--- src/rtl/hpi_access_ctrl.sv ---
// Avalon-MM slave to CY7C67200 HPI bridge: paced setup/strobe/hold bus cycles and an OTG reset pulse.
// Optional macro HPI_IRQ_SYNC_EN: route OTG_INT through a 2-flop synchronizer before irq.
module hpi_access_ctrl #(
    parameter int SETUP_CYC  = 2,
    parameter int STROBE_CYC = 4,
    parameter int HOLD_CYC   = 2,
    parameter int RST_CYC    = 1000
) (
    input  logic        clk,
    input  logic        reset_n,
    input  logic [1:0]  avs_address,
    input  logic        avs_read,
    input  logic        avs_write,
    input  logic [15:0] avs_writedata,
    output logic [15:0] avs_readdata,
    output logic        avs_waitrequest,
    output logic        irq,
    output logic [1:0]  OTG_ADDR,
    output logic        OTG_CS_N,
    output logic        OTG_RD_N,
    output logic        OTG_WR_N,
    output logic        OTG_RST_N,
    output logic [15:0] OTG_DATA_out,
    output logic        OTG_DATA_oe,
    input  logic [15:0] OTG_DATA_in,
    input  logic        OTG_INT
);

    typedef enum logic [2:0] {RSTP, IDLE, SETUP, STROBE, HOLD, DONE} state_t;

    localparam logic [15:0] SETUP_LD  = 16'(SETUP_CYC);
    localparam logic [15:0] STROBE_LD = 16'(STROBE_CYC);
    localparam logic [15:0] HOLD_LD   = 16'(HOLD_CYC);
    localparam logic [15:0] RST_LD    = 16'(RST_CYC);

    state_t      state_reg, state_next;
    logic [15:0] cnt_reg, cnt_next;
    logic        wr_reg, wr_next;
    logic [1:0]  addr_reg, addr_next;
    logic [15:0] dout_reg, dout_next;
    logic [15:0] rdata_reg, rdata_next;
    logic        cs_n_reg, cs_n_next;
    logic        rd_n_reg, rd_n_next;
    logic        wr_n_reg, wr_n_next;
    logic        rst_n_reg, rst_n_next;
    logic        oe_reg, oe_next;

    always_ff @(posedge clk or negedge reset_n) begin
        if (!reset_n) begin
            state_reg <= RSTP;
            cnt_reg   <= RST_LD;
            wr_reg    <= 1'b0;
            addr_reg  <= 2'd0;
            dout_reg  <= 16'd0;
            rdata_reg <= 16'd0;
            cs_n_reg  <= 1'b1;
            rd_n_reg  <= 1'b1;
            wr_n_reg  <= 1'b1;
            rst_n_reg <= 1'b0;
            oe_reg    <= 1'b0;
        end else begin
            state_reg <= state_next;
            cnt_reg   <= cnt_next;
            wr_reg    <= wr_next;
            addr_reg  <= addr_next;
            dout_reg  <= dout_next;
            rdata_reg <= rdata_next;
            cs_n_reg  <= cs_n_next;
            rd_n_reg  <= rd_n_next;
            wr_n_reg  <= wr_n_next;
            rst_n_reg <= rst_n_next;
            oe_reg    <= oe_next;
        end
    end

    // Each timed phase loads its length and exits on the clock where the count reaches 1.
    always_comb begin
        state_next = state_reg;
        cnt_next   = cnt_reg;
        wr_next    = wr_reg;
        addr_next  = addr_reg;
        dout_next  = dout_reg;
        rdata_next = rdata_reg;
        cs_n_next  = cs_n_reg;
        rd_n_next  = rd_n_reg;
        wr_n_next  = wr_n_reg;
        rst_n_next = rst_n_reg;
        oe_next    = oe_reg;
        case (state_reg)
            RSTP: begin
                if (cnt_reg <= 16'd1) begin
                    state_next = IDLE;
                    rst_n_next = 1'b1;
                end else begin
                    cnt_next = cnt_reg - 16'd1;
                end
            end
            IDLE: begin
                if (avs_write || avs_read) begin
                    wr_next    = avs_write;
                    addr_next  = avs_address;
                    if (avs_write) begin
                        dout_next = avs_writedata;
                    end
                    cs_n_next  = 1'b0;
                    oe_next    = avs_write;
                    cnt_next   = SETUP_LD;
                    state_next = SETUP;
                end
            end
            SETUP: begin
                if (cnt_reg <= 16'd1) begin
                    state_next = STROBE;
                    cnt_next   = STROBE_LD;
                    if (wr_reg) begin
                        wr_n_next = 1'b0;
                    end else begin
                        rd_n_next = 1'b0;
                    end
                end else begin
                    cnt_next = cnt_reg - 16'd1;
                end
            end
            STROBE: begin
                if (cnt_reg <= 16'd1) begin
                    state_next = HOLD;
                    cnt_next   = HOLD_LD;
                    wr_n_next  = 1'b1;
                    rd_n_next  = 1'b1;
                    // Pad data is captured while RD_N is still low.
                    if (!wr_reg) begin
                        rdata_next = OTG_DATA_in;
                    end
                end else begin
                    cnt_next = cnt_reg - 16'd1;
                end
            end
            HOLD: begin
                if (cnt_reg <= 16'd1) begin
                    state_next = DONE;
                    cs_n_next  = 1'b1;
                    oe_next    = 1'b0;
                end else begin
                    cnt_next = cnt_reg - 16'd1;
                end
            end
            DONE: begin
                state_next = IDLE;
            end
            default: begin
                state_next = RSTP;
            end
        endcase
    end

    assign avs_waitrequest = (avs_read | avs_write) && (state_reg != DONE);
    assign avs_readdata    = rdata_reg;
    assign OTG_ADDR        = addr_reg;
    assign OTG_CS_N        = cs_n_reg;
    assign OTG_RD_N        = rd_n_reg;
    assign OTG_WR_N        = wr_n_reg;
    assign OTG_RST_N       = rst_n_reg;
    assign OTG_DATA_out    = dout_reg;
    assign OTG_DATA_oe     = oe_reg;

`ifdef HPI_IRQ_SYNC_EN
    logic [1:0] irq_sync_reg;

    always_ff @(posedge clk or negedge reset_n) begin
        if (!reset_n) begin
            irq_sync_reg <= 2'b00;
        end else begin
            irq_sync_reg <= {irq_sync_reg[0], OTG_INT};
        end
    end

    assign irq = irq_sync_reg[1];
`else
    // Unsynchronized pass-through, still forced low while reset is held.
    assign irq = OTG_INT & reset_n;
`endif

endmodule

--- config.mk ---
export PLATFORM = asap7
export DESIGN_NAME = hpi_access_ctrl
export DESIGN_NICKNAME = d
export VERILOG_FILES = /design/src/rtl/hpi_access_ctrl.sv
export SDC_FILE = /design/constraint.sdc
export NUM_CORES = 1
export LEC_CHECK = 0
export ABC_CLOCK_PERIOD_IN_PS = 188
export BUFFER_PORTS_ARGS = -buffer_cell BUFx2_ASAP7_75t_R
export CAP_MARGIN = 20
export CORE_MARGIN = 2
export CORE_UTILIZATION = 46
export CORNER = BC
export DETAILED_ROUTE_END_ITERATION = 10
export PLACE_DENSITY = 0.86
export REMOVE_ABC_BUFFERS = 1
export SYNTH_ARGS = -nofsm -noshare
export SYNTH_HDL_FRONTEND = slang
export SYNTH_SLANG_ARGS = --single-unit
--- constraint.sdc ---
# times in ps, capacitances in fF
create_clock -name clk -period 188 [get_ports clk]
set_input_delay 18.8 -clock clk [delete_from_list [all_inputs] [get_ports clk]]
set_output_delay 18.8 -clock clk [all_outputs]
set_load 2 [all_outputs]
--- asap7_excerpts/config.mk ---
# Some lines of asap7/config.mk
# A value set with ?= is a default, which the design's own settings replace.
export DONT_USE_CELLS          = *x1p*_ASAP7* *xp*_ASAP7*
export DONT_USE_CELLS          += SDF* ICG*
export PLACE_DENSITY ?= 0.60
export MIN_ROUTING_LAYER       ?= M2
export MIN_CLK_ROUTING_LAYER   ?= M4
export MAX_ROUTING_LAYER       ?= M7
--- asap7_excerpts/tech.lef ---
# Some lines of asap7/lef/asap7_tech_1x_201209.lef
LAYER M1
  TYPE ROUTING ;
  DIRECTION VERTICAL ;
  PITCH 0.036 ;
  WIDTH 0.018 ;
END M1
LAYER M2
  TYPE ROUTING ;
  DIRECTION HORIZONTAL ;
  WIDTH 0.018 ;
  PITCH 0.045 0.036 ;
END M2
LAYER M3
  TYPE ROUTING ;
  DIRECTION VERTICAL ;
  PITCH 0.036 ;
  WIDTH 0.018 ;
END M3
LAYER M4
  TYPE ROUTING ;
  DIRECTION HORIZONTAL ;
  PITCH 0.048 ;
  WIDTH 0.024 ;
END M4
LAYER M5
  TYPE ROUTING ;
  DIRECTION VERTICAL ;
  PITCH 0.048 ;
  WIDTH 0.024 ;
END M5
LAYER M6
  TYPE ROUTING ;
  DIRECTION HORIZONTAL ;
  PITCH 0.064 ;
  WIDTH 0.032 ;
END M6
LAYER M7
  TYPE ROUTING ;
  DIRECTION VERTICAL ;
  PITCH 0.064 ;
  WIDTH 0.032 ;
  TYPE ROUTING ;
  DIRECTION VERTICAL ;
END M7
# Some lines of asap7/lef/asap7sc7p5t_28_R_1x_220121a.lef
SITE asap7sc7p5t
  CLASS CORE ;
  SIZE 0.054 BY 0.270 ;
END asap7sc7p5t
--- asap7_excerpts/setRC.tcl ---
# Some lines of asap7/setRC.tcl
# kohm/um and fF/um, for estimates until the routed wires are extracted.
set_layer_rc -layer M2 -resistance 4.62311E-02 -capacitance 1.84542E-01
set_layer_rc -layer M3 -resistance 3.63251E-02 -capacitance 1.53955E-01
set_layer_rc -layer M4 -resistance 2.03083E-02 -capacitance 1.89434E-01
set_layer_rc -layer M5 -resistance 1.93005E-02 -capacitance 1.71593E-01
set_layer_rc -layer M6 -resistance 1.18619E-02 -capacitance 1.76146E-01
set_layer_rc -layer M7 -resistance 1.25311E-02 -capacitance 1.47030E-01
set_wire_rc -signal -resistance 3.23151E-02 -capacitance 1.73323E-01
set_wire_rc -clock -resistance 5.13971E-02 -capacitance 1.44549E-01
--- asap7_excerpts/cells.lib ---
/* Excerpt of the cell library that the flow read, with its values unchanged. It holds, for a
   selection of cell families, the type with the most instances after synthesis of run 1. It also
   covers part of the worst setup path after layout of run 1. Delay tables are given for some arcs
   of that path, cut to the rows and columns near its slews and loads. Where several tables fit an
   arc's edges, the slowest sets its delay; tables that set no delay on this path are left out.
   Further tables are examples, with their first few index points only. All files have the units and
   conditions of the first. Other cells, attributes and tables are omitted. */
/* asap7/lib/NLDM/asap7sc7p5t_AO_RVT_FF_nldm_211120.lib.gz */
library (asap7sc7p5t_AO_RVT_FF_nldm_211120) {
  delay_model : table_lookup;
  capacitive_load_unit (1,ff);
  leakage_power_unit : "1pW";
  time_unit : "1ps";
  voltage_unit : "1V";
  nom_temperature : 0;
  nom_voltage : 0.77;
  operating_conditions (PVT_0P77V_0C) {
    process : 1;
    temperature : 0;
    voltage : 0.77;
  }
  cell (AO21x1_ASAP7_75t_R) {
    area : 0.08748;
    leakage_power () {
      value : 82.0151;
    }
    pin (Y) {
      direction : output;
      function : "(A1 * A2) + (B)";
    }
    pin (A1) {
      direction : input;
      capacitance : 0.620008;
    }
    pin (A2) {
      direction : input;
      capacitance : 0.634173;
    }
    pin (B) {
      direction : input;
      capacitance : 0.634463;
    }
  }
}
/* asap7/lib/NLDM/asap7sc7p5t_INVBUF_RVT_FF_nldm_220122.lib.gz */
library (asap7sc7p5t_INVBUF_RVT_FF_nldm_211120) {
  lu_table_template (delay_template_7x7_x1) {
    variable_1 : input_net_transition;
    variable_2 : total_output_net_capacitance;
  }
  cell (BUFx6f_ASAP7_75t_R) {
    area : 0.1458;
    pin (Y) {
      direction : output;
      function : "A";
      timing () {
        related_pin : "A";
        timing_sense : positive_unate;
        timing_type : combinational;
        cell_fall (delay_template_7x7_x1) {
          index_1 ("10, 20, 40");
          index_2 ("5.76, 11.52");
          values ( \
            "14.9841, 17.745", \
            "18.0847, 20.795", \
            "22.59, 25.426" \
          );
        }
      }
    }
    pin (A) {
      direction : input;
      capacitance : 1.33316;
    }
  }
  cell (INVx1_ASAP7_75t_R) {
    area : 0.04374;
    leakage_power () {
      value : 32.6162;
    }
    pin (Y) {
      direction : output;
      function : "!A";
    }
    pin (A) {
      direction : input;
      capacitance : 0.683716;
    }
  }
}
/* asap7/lib/NLDM/asap7sc7p5t_OA_RVT_FF_nldm_211120.lib.gz */
library (asap7sc7p5t_OA_RVT_FF_nldm_211120) {
  lu_table_template (delay_template_7x7_x1) {
    variable_1 : input_net_transition;
    variable_2 : total_output_net_capacitance;
  }
  cell (OA21x2_ASAP7_75t_R) {
    area : 0.10206;
    leakage_power () {
      value : 118.393;
    }
    pin (Y) {
      direction : output;
      function : "(A1 * B) + (A2 * B)";
    }
    pin (A1) {
      direction : input;
      capacitance : 0.618357;
    }
    pin (A2) {
      direction : input;
      capacitance : 0.64849;
    }
    pin (B) {
      direction : input;
      capacitance : 0.636321;
    }
  }
  cell (OAI22x1_ASAP7_75t_R) {
    area : 0.1458;
    pin (Y) {
      direction : output;
      function : "(!A1 * !A2) + (!B1 * !B2)";
      timing () {
        related_pin : "A1";
        timing_sense : negative_unate;
        timing_type : combinational;
        when : "(!A2 * B1 * !B2)";
        cell_fall (delay_template_7x7_x1) {
          index_1 ("10, 20, 40");
          index_2 ("1.44, 2.88, 5.76");
          values ( \
            "10.2902, 13.203, 18.9546", \
            "12.966, 16.2513, 22.0243", \
            "16.469, 20.8123, 27.9176" \
          );
        }
      }
    }
    pin (A1) {
      direction : input;
      capacitance : 1.19764;
    }
    pin (A2) {
      direction : input;
      capacitance : 1.33519;
    }
    pin (B1) {
      direction : input;
      capacitance : 1.10439;
    }
    pin (B2) {
      direction : input;
      capacitance : 1.24926;
    }
  }
}
/* asap7/lib/NLDM/asap7sc7p5t_SIMPLE_RVT_FF_nldm_211120.lib.gz */
library (asap7sc7p5t_SIMPLE_RVT_FF_nldm_250407) {
  lu_table_template (delay_template_7x7) {
    variable_1 : input_net_transition;
    variable_2 : total_output_net_capacitance;
  }
  cell (AND4x2_ASAP7_75t_R) {
    area : 0.11664;
    pin (Y) {
      direction : output;
      function : "(A * B * C * D)";
      timing () {
        related_pin : "A";
        timing_sense : positive_unate;
        timing_type : combinational;
        cell_rise (delay_template_7x7) {
          index_1 ("10, 20, 40");
          index_2 ("1.44, 2.88, 5.76");
          values ( \
            "25.0184, 28.2908, 33.6164", \
            "27.6553, 30.9214, 36.2378", \
            "32.4996, 35.8135, 41.1713" \
          );
        }
      }
    }
    pin (A) {
      direction : input;
      capacitance : 0.656848;
    }
    pin (B) {
      direction : input;
      capacitance : 0.613642;
    }
    pin (C) {
      direction : input;
      capacitance : 0.611367;
    }
    pin (D) {
      direction : input;
      capacitance : 0.629098;
    }
  }
}
/* asap7/lib/NLDM/asap7sc7p5t_SEQ_RVT_FF_nldm_220123.lib */
library (asap7sc7p5t_SEQ_RVT_FF_nldm_220123) {
  lu_table_template (delay_template_7x7) {
    variable_1 : input_net_transition;
    variable_2 : total_output_net_capacitance;
  }
  power_lut_template (passive_power_template_7x1) {
    variable_1 : input_transition_time;
  }
  cell (DFFASRHQNx1_ASAP7_75t_R) {
    area : 0.37908;
    leakage_power () {
      value : 190.671;
    }
    pin (QN) {
      direction : output;
      function : "IQN";
      timing () {
        related_pin : "CLK";
        timing_sense : non_unate;
        timing_type : rising_edge;
        cell_rise (delay_template_7x7) {
          index_1 ("10, 20, 40");
          index_2 ("2.88, 5.76");
          values ( \
            "47.8334, 57.5094", \
            "50.5411, 60.2201", \
            "54.4694, 64.1477" \
          );
        }
      }
    }
    pin (CLK) {
      direction : input;
      capacitance : 0.503152;
      internal_power () {
        when : "(!D * !RESETN * !SETN * !QN)";
        rise_power (passive_power_template_7x1) {
          index_1 ("5, 10");
          values ( \
            "0.3345, 0.32966" \
          );
        }
      }
    }
    pin (D) {
      direction : input;
      capacitance : 0.623429;
    }
    pin (RESETN) {
      direction : input;
      capacitance : 0.802909;
    }
    pin (SETN) {
      direction : input;
      capacitance : 1.16446;
    }
    ff (IQN,IQNN) {
      clear : "!SETN";
      clocked_on : "CLK";
      next_state : "!D";
      preset : "!RESETN";
    }
  }
}
* Use of the excerpt's cells after synthesis of run 1
** Cells by type
- DFFASRHQNx1 :: count 59, area of all instances 22.366 µm²
- INVx1 :: count 52, area of all instances 2.274 µm²
- AO21x1 :: count 42, area of all instances 3.674 µm²
- OA21x2 :: count 25, area of all instances 2.552 µm²
- OAI22x1 :: count 4, area of all instances 0.583 µm²
- AND4x2 :: count 4, area of all instances 0.467 µm²
- BUFx6f :: count 2, area of all instances 0.292 µm²
- types not in the excerpt (26) :: count 109, area of all instances 11.300 µm²
- total :: count 297, area of all instances 43.507 µm²

* Slew, load and delay along the final worst setup path of run 1
Extracted parasitics: loads include the wires, and delays are computed at the effective capacitance, not at the whole load.
** Start of the path
- Kind :: reg-to-reg
- Launch clock arrival :: 44.7 ps
** Arcs
- DFFASRHQNx1 :: arc CLK->QN, transitions rise->rise, input wire delay 0.0 ps, input slew 23.9 ps, fanout 5, output load 3.96 fF, cell delay 54.6 ps, arrival at the output 99.3 ps
- AND4x1 :: arc C->Y, transitions rise->rise, input wire delay 0.6 ps, input slew 34.8 ps, fanout 1, output load 0.87 fF, cell delay 25.6 ps, arrival at the output 125.6 ps
- AND4x2 :: arc A->Y, transitions rise->rise, input wire delay 0.1 ps, input slew 11.6 ps, fanout 6, output load 5.48 fF, cell delay 33.2 ps, arrival at the output 158.9 ps
- OAI22x1 :: arc A1->Y, transitions rise->fall, input wire delay 0.6 ps, input slew 25.0 ps, fanout 4, output load 4.65 fF, cell delay 21.0 ps, arrival at the output 180.5 ps
- BUFx6f :: arc A->Y, transitions fall->fall, input wire delay 0.2 ps, input slew 31.7 ps, fanout 6, output load 6.84 fF, cell delay 21.0 ps, arrival at the output 201.7 ps
- AND4x2 :: arc D->Y, transitions fall->fall, input wire delay 0.4 ps, input slew 10.5 ps, fanout 1, output load 1.03 fF, cell delay 14.9 ps, arrival at the output 217.1 ps
- AOI221x1 :: arc C->Y, transitions fall->rise, input wire delay 0.1 ps, input slew 5.8 ps, fanout 1, output load 0.68 fF, cell delay 9.1 ps, arrival at the output 226.3 ps
** End of the path
- Arrival :: 226.3 ps
- Required time :: 219.2 ps
- Slack :: -7.1 ps

==> insert_results.sql, run 1 <==
INSERT INTO impl_metrics (metric_group, metric, value, unit) VALUES
('route', 'postRouteWirelength', '1146', 'µm'),
('floorplan', 'fp-row-count', '35', ''),
('cells_and_area', 'syn_to_final_growth', '47.02', '%'),
('floorplan', 'number_of_top_level_pins', '80', ''),
('yosys', 'synth-warning-count', '1', ''),
('place', 'detailed_place_hpwl', '771.5', 'µm'),
('route', 'vias', '3820', ''),
('setup_path', 'worst_reg_to_reg_setup_slack', '-7', 'ps'),
('cells_and_area', 'most_frequent_standard_cell_in_the_layout_excluding_fill_and_tap_cells', 'BUFx2', ''),
('yosys', 'synth_area_per_cell', '0.1465', 'µm²'),
('grt', 'grt_start_max_net_pins', '31', ''),
('yosys', 'post_synth_fa_ha_maj_area_fraction', '0', '%'),
('grt', 'overflow', '0', ''),
('place', 'buffer_ports.inserted', '79', ''),
('timing', 'final.setup.worst_slack', '-7.102', 'ps'),
('yosys', 'synth_comb_area_leader', 'compound AO/OA/AOI/OAI gates', ''),
('yosys', 'synth_seq_area_share', '51.41', '%'),
('timing', 'finalClockSkew', '4.190', 'ps'),
('setup_path', 'timing.setup.critical_path_class', 'register to register', ''),
('floorplan', 'initial_utilization', '47.63', '%'),
('floorplan', 'floorplan.core_area', '91.34', 'µm²'),
('cells_and_area', 'fill_cells', '412', ''),
('clock_network', 'cts_max_path_buffers', '2', ''),
('route', 'post_drt_via_cell_ratio', '6.112', ''),
('power', 'peakVddDrop', '3.472', 'mV'),
('timing', 'rsz_0062_raised_after_global_routing', 'yes', ''),
('route', 'dr.first_iter.drc_count', '98', ''),
('timing', 'clock.fmax', '5126', 'MHz'),
('route', 'detail-route-antenna-nets', '0', ''),
('hold_path', 'min-delay-path-class', 'input pin to async pin', ''),
('timing', 'period_share', '103.8', '%'),
('floorplan', 'die_h', '13.73', 'µm'),
('yosys', 'synth_xor_xnor_area_share', '0.7373', '%'),
('yosys', 'synthesis.instances', '297', ''),
('grt', 'groute.usage.overall', '7.239', '%'),
('cells_and_area', 'antenna_cells', '0', ''),
('clock_network', 'clk_slew_on_worst_s_h_paths', '24', 'ps'),
('yosys', 'post_synth_num_cell_types', '33', ''),
('run_status', 'failed_checks', 'setup timing', ''),
('grt', 'grt_pass1_wl', '1804', 'µm'),
('timing', 'worstMarginPinSlew', '67.70', 'ps'),
('power', 'p_per_area', '10780', 'nW/µm²'),
('setup_path', 'crit_path_start_kind', 'register', ''),
('cells_and_area', 'layout.core_utilization', '70.02', '%'),
('timing', 'final-setup-viol-count', '31', ''),
('cells_and_area', 'final_net_count', '590', ''),
('floorplan', 'die_w', '13.73', 'µm'),
('cells_and_area', 'mostFrequentLayoutCells', '161 x BUFx2, 59 x DFFASRHQNx1, 59 x TIEHIx1', ''),
('run_status', 'outcome', 'finished with violations', ''),
('timing', 'finalHoldViolations', '0', ''),
('flow_run', 'maxCapViolCount', '0', ''),
('yosys', 'compound_cell_area_share_of_the_yosys_netlist', '23.19', '%'),
('grt', 'grt_pass1_vias', '3536', ''),
('clock_network', 'tritoncts', 'built', ''),
('cells_and_area', 'fraction_of_layout_instances_using_a_drive_strength_above_1', '48.65', '%'),
('yosys', 'synth.ff_latch_count', '59', ''),
('clock_network', 'cts-htree-levels', '3', ''),
('route', 'remaining_design_rule_violation_count', '0', ''),
('timing', 'timing.hold.ws', '6.329', 'ps'),
('yosys', 'syn-cell-area', '43.51', 'µm²'),
('setup_path', 'arrival', '226', 'ps'),
('place', 'finalWeightedCongestion', '0.5421', ''),
('route', 'drt_pass1_iterations', '4', ''),
('power', 'power_leakage', '40.54', 'nW'),
('setup_path', 'path_max_fanout', '6', ''),
('setup_path', 'cp_capture_type', 'register', ''),
('yosys', 'simple_gate_fraction_of_synth_area', '15.68', '%'),
('timing', 'slew_viol_final', '0', ''),
('clock_network', 'tritoncts_num_sinks', '59', ''),
('clock_network', 'cts_inserted_buffers', '9', ''),
('route', 'drt-wirelength-per-cell', '1.834', 'µm'),
('clock_network', 'clkLatencyLatePin', '45', 'ps'),
('timing', 'layout_min_cycle_time', '195.1', 'ps'),
('setup_path', 'worst_ep_required_time', '219', 'ps'),
('clock_network', 'clock-root-buffer', 'BUFx2', ''),
('floorplan', 'design.die.area', '188.4', 'µm²'),
('timing', 'worst_max_slew_margin_expressed_relative_to_the_limit', '78.84', '%');
## through the flow
step	std cells	area (µm²)	total power [W]	setup slack [ps]	setup TNS (ps)
after global placement	525	55.84	0.0003800	-0.7757	-1.940
after detailed placement	525	55.84	0.0003804	-3.883	-20.50
after CTS	619	63.09	0.0006908	-8.162	-73.95
after floorplan	339	44.45	0.0003485	-55.95	-746.2
final	625	63.96	0.0006895	-7.102	-112.8
after global routing	625	63.96	0.0007129	-11.11	-238.9
## what timing repair did
item / 4_1_cts / 5_1_grt
endpoints found under the setup margin: 30 / 34
gates resized for setup: 6 / 11
hold buffers: 73 / 0
pin swaps: 6 / 8
setup buffers: 4 / 4
hold endpoints to repair: 40 / 0
gates cloned: 2 / 2
## cell usage after synthesis
cell,count,area [µm²]
AND2x4,1,0.1458
TIEHIx1,1,0.04374
BUFx2,3,0.2187
INVx1,52,2.274
NAND2x1,11,0.9623
AND4x1,8,0.8165
AND3x1,10,0.8748
AOI211x1,1,0.1750
OA22x2,1,0.1458
OAI22x1,4,0.5832
AO22x2,3,0.4374
AOI221x1,1,0.2041
OA211x2,4,0.4666
BUFx3,7,0.6124
AO21x1,42,3.674
AND4x2,4,0.4666
OA21x2,25,2.552
AND2x2,6,0.5249
OAI21x1,7,0.8165
BUFx6f,2,0.2916
BUFx4f,4,0.4666
OR3x1,2,0.1750
NAND2x2,2,0.2916
AOI21x1,6,0.6998
AND5x2,1,0.2916
NAND3x1,1,0.1604
NOR2x1,21,1.837
AO21x2,1,0.1021
XNOR2x2,2,0.3208
AO32x1,2,0.2333
OR4x1,1,0.1021
OR2x2,2,0.1750
DFFASRHQNx1,59,22.37
## cells by family (layout without fill, tap and decap cells)
family | after synthesis | count (layout)
other | 1 | 59
AOI/OAI and AO/OA | 97 | 97
DFF | 59 | 59
xor gates and xnor gates | 2 | 2
and+or+nand+nor | 70 | 71
buffers and inverters | 68 | 267
## critical path, cell delays in order, from the launching register on
cell and delay (ps):
DFFASRHQNx1 55, AND4x1 26, AND4x2 33, OAI22x1 21, BUFx6f 21, AND4x2 15, AOI221x1 9
## final timing paths
path	end	cells after the start	start
setup / recovery	cnt_reg[1]	6	cnt_reg[14]
hold / removal	OTG_ADDR[0]	4	reset_n
setup reg to reg	cnt_reg[1]	6	cnt_reg[14]
hold reg to reg	OTG_RST_N	2	OTG_RST_N
max in group asynchronous	cnt_reg[7]	4	reset_n
min in group clk	OTG_DATA_out[12]	4	avs_writedata[12]
## where the power goes
| group | switching [W] | leakage [nW] | internal, W | total [W] |
|---|---|---|---|---|
| Combinational | 0.0000381 | 33.0 | 0.0000437 | 0.0000819 |
| Sequential | 0.000000851 | 6.70 | 0.000322 | 0.000323 |
| Clock | 0.000179 | 0.815 | 0.000106 | 0.000285 |
## layout make-up
| type | instances | area [µm²] | share of cell area (%) |
|---|---|---|---|
| Clock buffer | 11 | 0.9040 | 1.413 |
| Clock inverter | 4 | 0.3208 | 0.5015 |
| Inverter | 52 | 2.274 | 3.556 |
| Multi-Input combinational cell | 170 | 17.51 | 27.38 |
| Sequential cell | 59 | 22.37 | 34.97 |
| Tap cell | 70 | 2.041 | 3.191 |
| Tie cell | 59 | 2.581 | 4.035 |
| Timing Repair Buffer | 200 | 15.97 | 24.96 |
## per-layer routing
metal  vias up  routed length [µm]  track usage [%]
M1        1432                   -                -
M2        2068                 401            15.69
M3         267                 583            14.93
M4          51                 117            2.286
M5           2                  43            2.255
M6           0                   0                0
M7           -                   0                0
Note: power is estimated with default switching activity, not from simulation.
==> run 2, diff against run 1 <==
Settings changed: CORE_UTILIZATION 46 to 30, PLACE_DENSITY 0.86 to not set.
==> insert_results.sql, run 2 (synthesis results as in run 1) <==
INSERT INTO impl_metrics (metric_group, metric, value, unit) VALUES
('run_status', 'outcome', 'finished with violations', ''),
('route', 'post_drt_via_cell_ratio', '5.773', ''),
('cells_and_area', 'antenna_cells', '0', ''),
('floorplan', 'initial_utilization', '30.55', '%'),
('route', 'dr.first_iter.drc_count', '98', ''),
('run_status', 'failed_checks', 'hold timing, setup timing', ''),
('timing', 'period_share', '100.9', '%'),
('power', 'share_seq_of_total_power', '38.4', '%'),
('timing', 'final.setup.worst_slack', '-1.599', 'ps'),
('route', 'postRouteWirelength', '1110', 'µm'),
('setup_path', 'timing.critical_path.mode_cell', 'AND4x2', ''),
('floorplan', 'floorplan.core_area', '142.4', 'µm²'),
('grt', 'grt_pass1_wl', '1777', 'µm'),
('power', 'peakVddDrop', '4.701', 'mV'),
('hold_path', 'min-delay-path-class', 'input pin to async pin', ''),
('cells_and_area', 'fin_cells', '648', ''),
('timing', 'layout_min_cycle_time', '189.6', 'ps'),
('power', 'p_per_area', '12880', 'nW/µm²'),
('power', 'combPwrFrac', '9.5', '%'),
('clock_network', 'tritoncts', 'built', ''),
('timing', 'finalHoldViolations', '5', ''),
('grt', 'grt_pass1_vias', '3580', ''),
('cells_and_area', 'fill_cells', '682', ''),
('route', 'remaining_design_rule_violation_count', '0', ''),
('grt', 'grt_start_max_net_pins', '41', ''),
('setup_path', 'path_max_fanout', '7', ''),
('clock_network', 'clk_slew_on_worst_s_h_paths', '15', 'ps'),
('place', 'buffer_ports.inserted', '79', ''),
('clock_network', 'cts-htree-levels', '3', ''),
('timing', 'clock.fmax', '5274', 'MHz'),
('route', 'vias', '3741', ''),
('power', 'power.switching_fraction', '26.14', '%'),
('cells_and_area', 'multi_input_area', '17.48', 'µm²'),
('timing', 'worstMarginPinSlew', '97.97', 'ps'),
('setup_path', 'cpPeakStageDelay', '45', 'ps'),
('route', 'drt-wirelength-per-cell', '1.713', 'µm'),
('power', 'p_total', '0.0008452', 'W'),
('place', 'finalWeightedCongestion', '0.5877', ''),
('clock_network', 'cts_max_path_buffers', '2', ''),
('place', 'detailed_place_hpwl', '796.7', 'µm'),
('grt', 'groute.usage.overall', '5.219', '%'),
('power', 'clockPowerShare', '52.1', '%'),
('clock_network', 'clock-root-buffer', 'BUFx4', ''),
('timing', 'slew_viol_final', '0', ''),
('setup_path', 'cp_capture_type', 'register', ''),
('route', 'detail-route-antenna-nets', '0', ''),
('floorplan', 'die_h', '16.04', 'µm'),
('floorplan', 'fp-row-count', '44', ''),
('timing', 'final-setup-viol-count', '5', ''),
('cells_and_area', 'syn_to_final_growth', '50.80', '%'),
('cells_and_area', 'mostFrequentLayoutCells', '150 x BUFx2, 59 x DFFASRHQNx1, 59 x TIEHIx1', ''),
('timing', 'worst_max_slew_margin_expressed_relative_to_the_limit', '69.38', '%'),
('floorplan', 'design.die.area', '257.3', 'µm²'),
('clock_network', 'tritoncts_num_sinks', '59', ''),
('power', 'p_int', '0.0006242', 'W'),
('timing', 'finalClockSkew', '3.075', 'ps'),
('floorplan', 'number_of_top_level_pins', '80', ''),
('cells_and_area', 'fraction_of_layout_instances_using_a_drive_strength_above_1', '48.93', '%'),
('floorplan', 'die_w', '16.04', 'µm'),
('place', 'dpl.cell_count', '546', ''),
('cells_and_area', 'final_net_count', '594', ''),
('route', 'm4_length', '95', 'µm'),
('timing', 'timing.hold.ws', '-2.738', 'ps'),
('place', 'dp_slack', '1.512', 'ps'),
('clock_network', 'cts_inserted_buffers', '9', ''),
('grt', 'overflow', '0', ''),
('setup_path', 'worst_ep_required_time', '220', 'ps'),
('setup_path', 'worstRegToRegCells', '6', ''),
('flow_run', 'maxCapViolCount', '0', ''),
('setup_path', 'timing.critical_path.slowest_stage_cell', 'DFFASRHQNx1', ''),
('setup_path', 'path_cells', 'AND4x2 -> AND4x2 -> OAI22x1 -> BUFx6f -> OA21x2 -> OAI21x1', ''),
('setup_path', 'arrival', '222', 'ps'),
('route', 'drt_pass1_iterations', '4', ''),
('clock_network', 'clkLatencyLatePin', '46', 'ps'),
('route', 'route.m3.wl', '523', 'µm'),
('power', 'power_leakage', '42.08', 'nW'),
('setup_path', 'crit_path_start_kind', 'register', ''),
('cells_and_area', 'most_frequent_standard_cell_in_the_layout_excluding_fill_and_tap_cells', 'BUFx2', ''),
('route', 'drt-m2-wl', '431', 'µm'),
('setup_path', 'timing.setup.critical_path_class', 'register to register', ''),
('timing', 'rsz_0062_raised_after_global_routing', 'yes', ''),
('cells_and_area', 'seqCellArea', '22.37', 'µm²'),
('route', 'top_layer_used', 'M5', ''),
('power', 'power.switching', '0.0002210', 'W');
## run 2: cell count changes in the layout (fill, tap and decap cells not counted), sizes merged
cell  change
BUF       +7
INV       -2
## run 2: area by class of cell
class,instances,area share (%)
Multi-Input combinational cell,170,26.64
Tie cell,59,3.933
Clock inverter,2,0.2444
Clock buffer,14,2.844
Sequential cell,59,34.09
Timing Repair Buffer,204,24.87
Inverter,52,3.467
Tap cell,88,3.911
## run 2: worst paths after layout
check	start	end	slack, ps
worst min-delay path	reset_n	OTG_DATA_out[14]	-3
worst max-delay path	cnt_reg[5]	cnt_reg[12]	-2
worst min register to register	OTG_RST_N	OTG_RST_N	47
max in group asynchronous	reset_n	OTG_WR_N	133
min in group clk	avs_writedata[3]	OTG_DATA_out[3]	8
worst max register to register	cnt_reg[5]	cnt_reg[12]	-2
## run 2: worst max-delay path: cells and delay by family, from the launching register on
kind	cells	cell delay (ps)
AO/OA/AOI/OAI	3	44
buffers and inverters	1	21
flip-flops	1	45
AND/OR/NAND/NOR	2	63
## run 2: metal layers
layer  vias up  track usage (%)
M5           0            2.103
M1        1441                -
M7           -                0
M6           0                0
M3         239            10.34
M2        2010            11.32
M4          51            1.645
## run 2: timing repair
action | in CTS | in global routing
gates resized for setup | 1 | 6
pin swaps | 6 | 9
endpoints found under the setup margin | 10 | 31
setup buffers | 5 | 8
gates cloned | 1 | 1
hold buffers | 71 | 0
endpoints found under the hold margin | 92 | 0
## run 2: power groups by stage
| stage | Clock (W) | Combinational (W) | Sequential [W] |
|---|---|---|---|
| after detailed placement | 0 | 0.0000479 | 0.000334 |
| after floorplan | 0 | 0.0000150 | 0.000334 |
| after global placement | 0 | 0.0000480 | 0.000334 |
| after CTS | 0.000446 | 0.0000803 | 0.000325 |
| after global routing | 0.000462 | 0.0000854 | 0.000324 |
| final | 0.000440 | 0.0000805 | 0.000325 |
## run 2: metrics by stage
step,setup TNS (ps),cell area (µm²),utilization [%]
final,-3.528,65.61,46.07
after floorplan,-746.2,44.45,-
after detailed placement,0,56.80,39.89
after CTS,-0.1699,64.55,45.32
after global routing,-60.64,65.61,46.07
after global placement,0,56.80,39.89
==> run 3, diff against run 2 <==
Settings changed: SETUP_SLACK_MARGIN set to 20.0.
==> insert_results.sql, run 3 (synthesis results as in run 1) <==
INSERT INTO impl_metrics (metric_group, metric, value, unit) VALUES
('floorplan', 'design.die.area', '257.3', 'µm²'),
('timing', 'slew_viol_final', '0', ''),
('clock_network', 'clock-root-buffer', 'BUFx4', ''),
('setup_path', 'cpPeakStageDelay', '44', 'ps'),
('cells_and_area', 'final_net_count', '598', ''),
('cells_and_area', 'fin_cells', '652', ''),
('route', 'postRouteWirelength', '1139', 'µm'),
('hold_path', 'min-delay-path-class', 'input pin to async pin', ''),
('route', 'route.m3.wl', '548', 'µm'),
('timing', 'worstMarginPinSlew', '103.2', 'ps'),
('grt', 'groute.layer.m2.usage', '11.58', '%'),
('clock_network', 'clk_slew_on_worst_s_h_paths', '15', 'ps'),
('setup_path', 'path_cells', 'AND4x2 -> AND4x2 -> OAI22x1 -> BUFx6f -> OA21x2 -> OAI21x1', ''),
('setup_path', 'worst_ep_required_time', '220', 'ps'),
('setup_path', 'path_max_fanout', '7', ''),
('floorplan', 'die_h', '16.04', 'µm'),
('timing', 'clock.fmax', '5296', 'MHz'),
('cells_and_area', 'syn_to_final_growth', '54.29', '%'),
('route', 'detail-route-antenna-nets', '0', ''),
('timing', 'timing.hold.ws', '-1.380', 'ps'),
('route', 'drt-wirelength-per-cell', '1.747', 'µm'),
('timing', 'final.setup.worst_slack', '-0.8070', 'ps'),
('grt', 'grt_start_max_net_pins', '41', ''),
('floorplan', 'number_of_top_level_pins', '80', ''),
('floorplan', 'floorplan.core_area', '142.4', 'µm²'),
('power', 'p_total', '0.0008448', 'W'),
('setup_path', 'timing.setup.critical_path_class', 'register to register', ''),
('grt', 'm3_usage_in_global_routing', '10.54', '%'),
('grt', 'overflow', '0', ''),
('run_status', 'failed_checks', 'hold timing, setup timing', ''),
('floorplan', 'fp-row-count', '44', ''),
('flow_run', 'maxCapViolCount', '0', ''),
('cells_and_area', 'fraction_of_layout_instances_using_a_drive_strength_above_1', '51.60', '%'),
('setup_path', 'timing.critical_path.slowest_stage_cell', 'DFFASRHQNx1', ''),
('cells_and_area', 'mostFrequentLayoutCells', '150 x BUFx2, 59 x DFFASRHQNx1, 59 x TIEHIx1', ''),
('clock_network', 'tritoncts_num_sinks', '59', ''),
('power', 'p_per_area', '12580', 'nW/µm²'),
('clock_network', 'clkLatencyLatePin', '46', 'ps'),
('grt', 'groute.usage.overall', '5.341', '%'),
('cells_and_area', 'antenna_cells', '0', ''),
('setup_path', 'arrival', '221', 'ps'),
('floorplan', 'initial_utilization', '30.55', '%'),
('place', 'finalWeightedCongestion', '0.5877', ''),
('timing', 'final-setup-viol-count', '2', ''),
('cells_and_area', 'fill_cells', '678', ''),
('power', 'peakVddDrop', '4.705', 'mV'),
('timing', 'period_share', '100.4', '%'),
('place', 'dpl.cell_count', '546', ''),
('floorplan', 'die_w', '16.04', 'µm'),
('clock_network', 'cts_inserted_buffers', '9', ''),
('grt', 'grt_pass1_vias', '3632', ''),
('route', 'drt-m2-wl', '431', 'µm'),
('run_status', 'outcome', 'finished with violations', ''),
('clock_network', 'tritoncts', 'built', ''),
('grt', 'grt_pass1_wl', '1820', 'µm'),
('route', 'vias', '3806', ''),
('setup_path', 'timing.critical_path.mode_cell', 'AND4x2', ''),
('timing', 'rsz_0062_raised_after_global_routing', 'yes', ''),
('place', 'buffer_ports.inserted', '79', ''),
('place', 'detailed_place_hpwl', '796.7', 'µm'),
('setup_path', 'cp.buffers_inverters', '1', ''),
('setup_path', 'crit_path_start_kind', 'register', ''),
('timing', 'layout_min_cycle_time', '188.8', 'ps'),
('timing', 'finalClockSkew', '2.708', 'ps'),
('grt', 'grtUsagem4', '1.780', '%'),
('place', 'dp_slack', '1.512', 'ps'),
('cells_and_area', 'most_frequent_standard_cell_in_the_layout_excluding_fill_and_tap_cells', 'BUFx2', ''),
('clock_network', 'cts_max_path_buffers', '2', ''),
('route', 'dr.first_iter.drc_count', '82', ''),
('route', 'm4_length', '100', 'µm'),
('cells_and_area', 'post-route-cell-area', '67.13', 'µm²'),
('clock_network', 'cts-htree-levels', '3', ''),
('place', 'placed_cell_area', '56.80', 'µm²'),
('setup_path', 'cp_capture_type', 'register', ''),
('route', 'drt_pass1_iterations', '4', ''),
('route', 'remaining_design_rule_violation_count', '0', ''),
('timing', 'worst_max_slew_margin_expressed_relative_to_the_limit', '67.74', '%'),
('route', 'post_drt_via_cell_ratio', '5.837', ''),
('grt', 'most_crowded_layer_after_global_routing', 'M2', ''),
('setup_path', 'cp_top_family', 'simple AND/OR/NAND/NOR gates', ''),
('setup_path', 'worst_reg_to_reg_setup_slack', '-0.8', 'ps'),
('timing', 'finalHoldViolations', '2', ''),
('power', 'power_leakage', '44.41', 'nW');
-- run 3: final cells by class --
cell class | instances | area (µm²) | share of cell area, %
Clock buffer | 14 | 1.866 | 2.780
Clock inverter | 2 | 0.1604 | 0.2389
Inverter | 52 | 2.274 | 3.388
Multi-Input combinational cell | 170 | 18.21 | 27.13
Sequential cell | 59 | 22.37 | 33.32
Tap cell | 88 | 2.566 | 3.823
Tie cell | 59 | 2.581 | 3.844
Timing Repair Buffer | 208 | 17.10 | 25.48
-- run 3: path summary, 6_finish.rpt --
kind	cells past startpoint	endpoint	from
min in group clk	4	OTG_DATA_out[3]	avs_writedata[3]
worst min-delay path	3	OTG_DATA_out[14]	reset_n
max in group asynchronous	3	OTG_WR_N	reset_n
worst min register to register	2	OTG_RST_N	OTG_RST_N
worst max-delay path	6	cnt_reg[12]	cnt_reg[5]
worst max register to register	6	cnt_reg[12]	cnt_reg[5]
-- run 3: worst register-to-register path, stage delays in order, from the launching register on --
cell and delay [ps]:
DFFASRHQNx1 44, AND4x2 29, AND4x2 34, OAI22x1 21, BUFx6f 22, OA21x2 17
OAI21x1 8
-- run 3: metrics by stage --
step	hold slack [ps]	setup TNS, ps	utilization, %
after detailed placement	33.85	0	39.89
after floorplan	-6.992	-746.2	-
after CTS	2.621	0	45.94
final	-1.380	-0.8826	47.13
after global placement	33.71	0	39.89
after global routing	1.495	-56.47	47.13
-- run 3: timing repair --
| item | CTS | global route |
|---|---|---|
| hold buffers | 71 | 0 |
| pin swaps | 15 | 13 |
| gates cloned | 3 | 3 |
| resized for setup | 11 | 20 |
| setup buffers | 9 | 4 |
| hold endpoints to repair | 92 | 0 |
| setup endpoints to repair | 46 | 56 |
-- run 3: power breakdown --
part            total, W  internal (W)  switching [W]
sequential      0.000325      0.000324    0.000000753
clock           0.000439      0.000257       0.000183
combinational  0.0000806     0.0000435      0.0000371
total           0.000845      0.000624       0.000220
-- run 3: routing by layer --
| metal | share of wire, % | vias to the layer above |
|---|---|---|
| M2 | 38 | 2063 |
| M4 | 8.8 | 51 |
| M3 | 48 | 243 |
| M7 | 0 | - |
| M1 | - | 1449 |
| M6 | 0 | 0 |
| M5 | 5.2 | 0 |
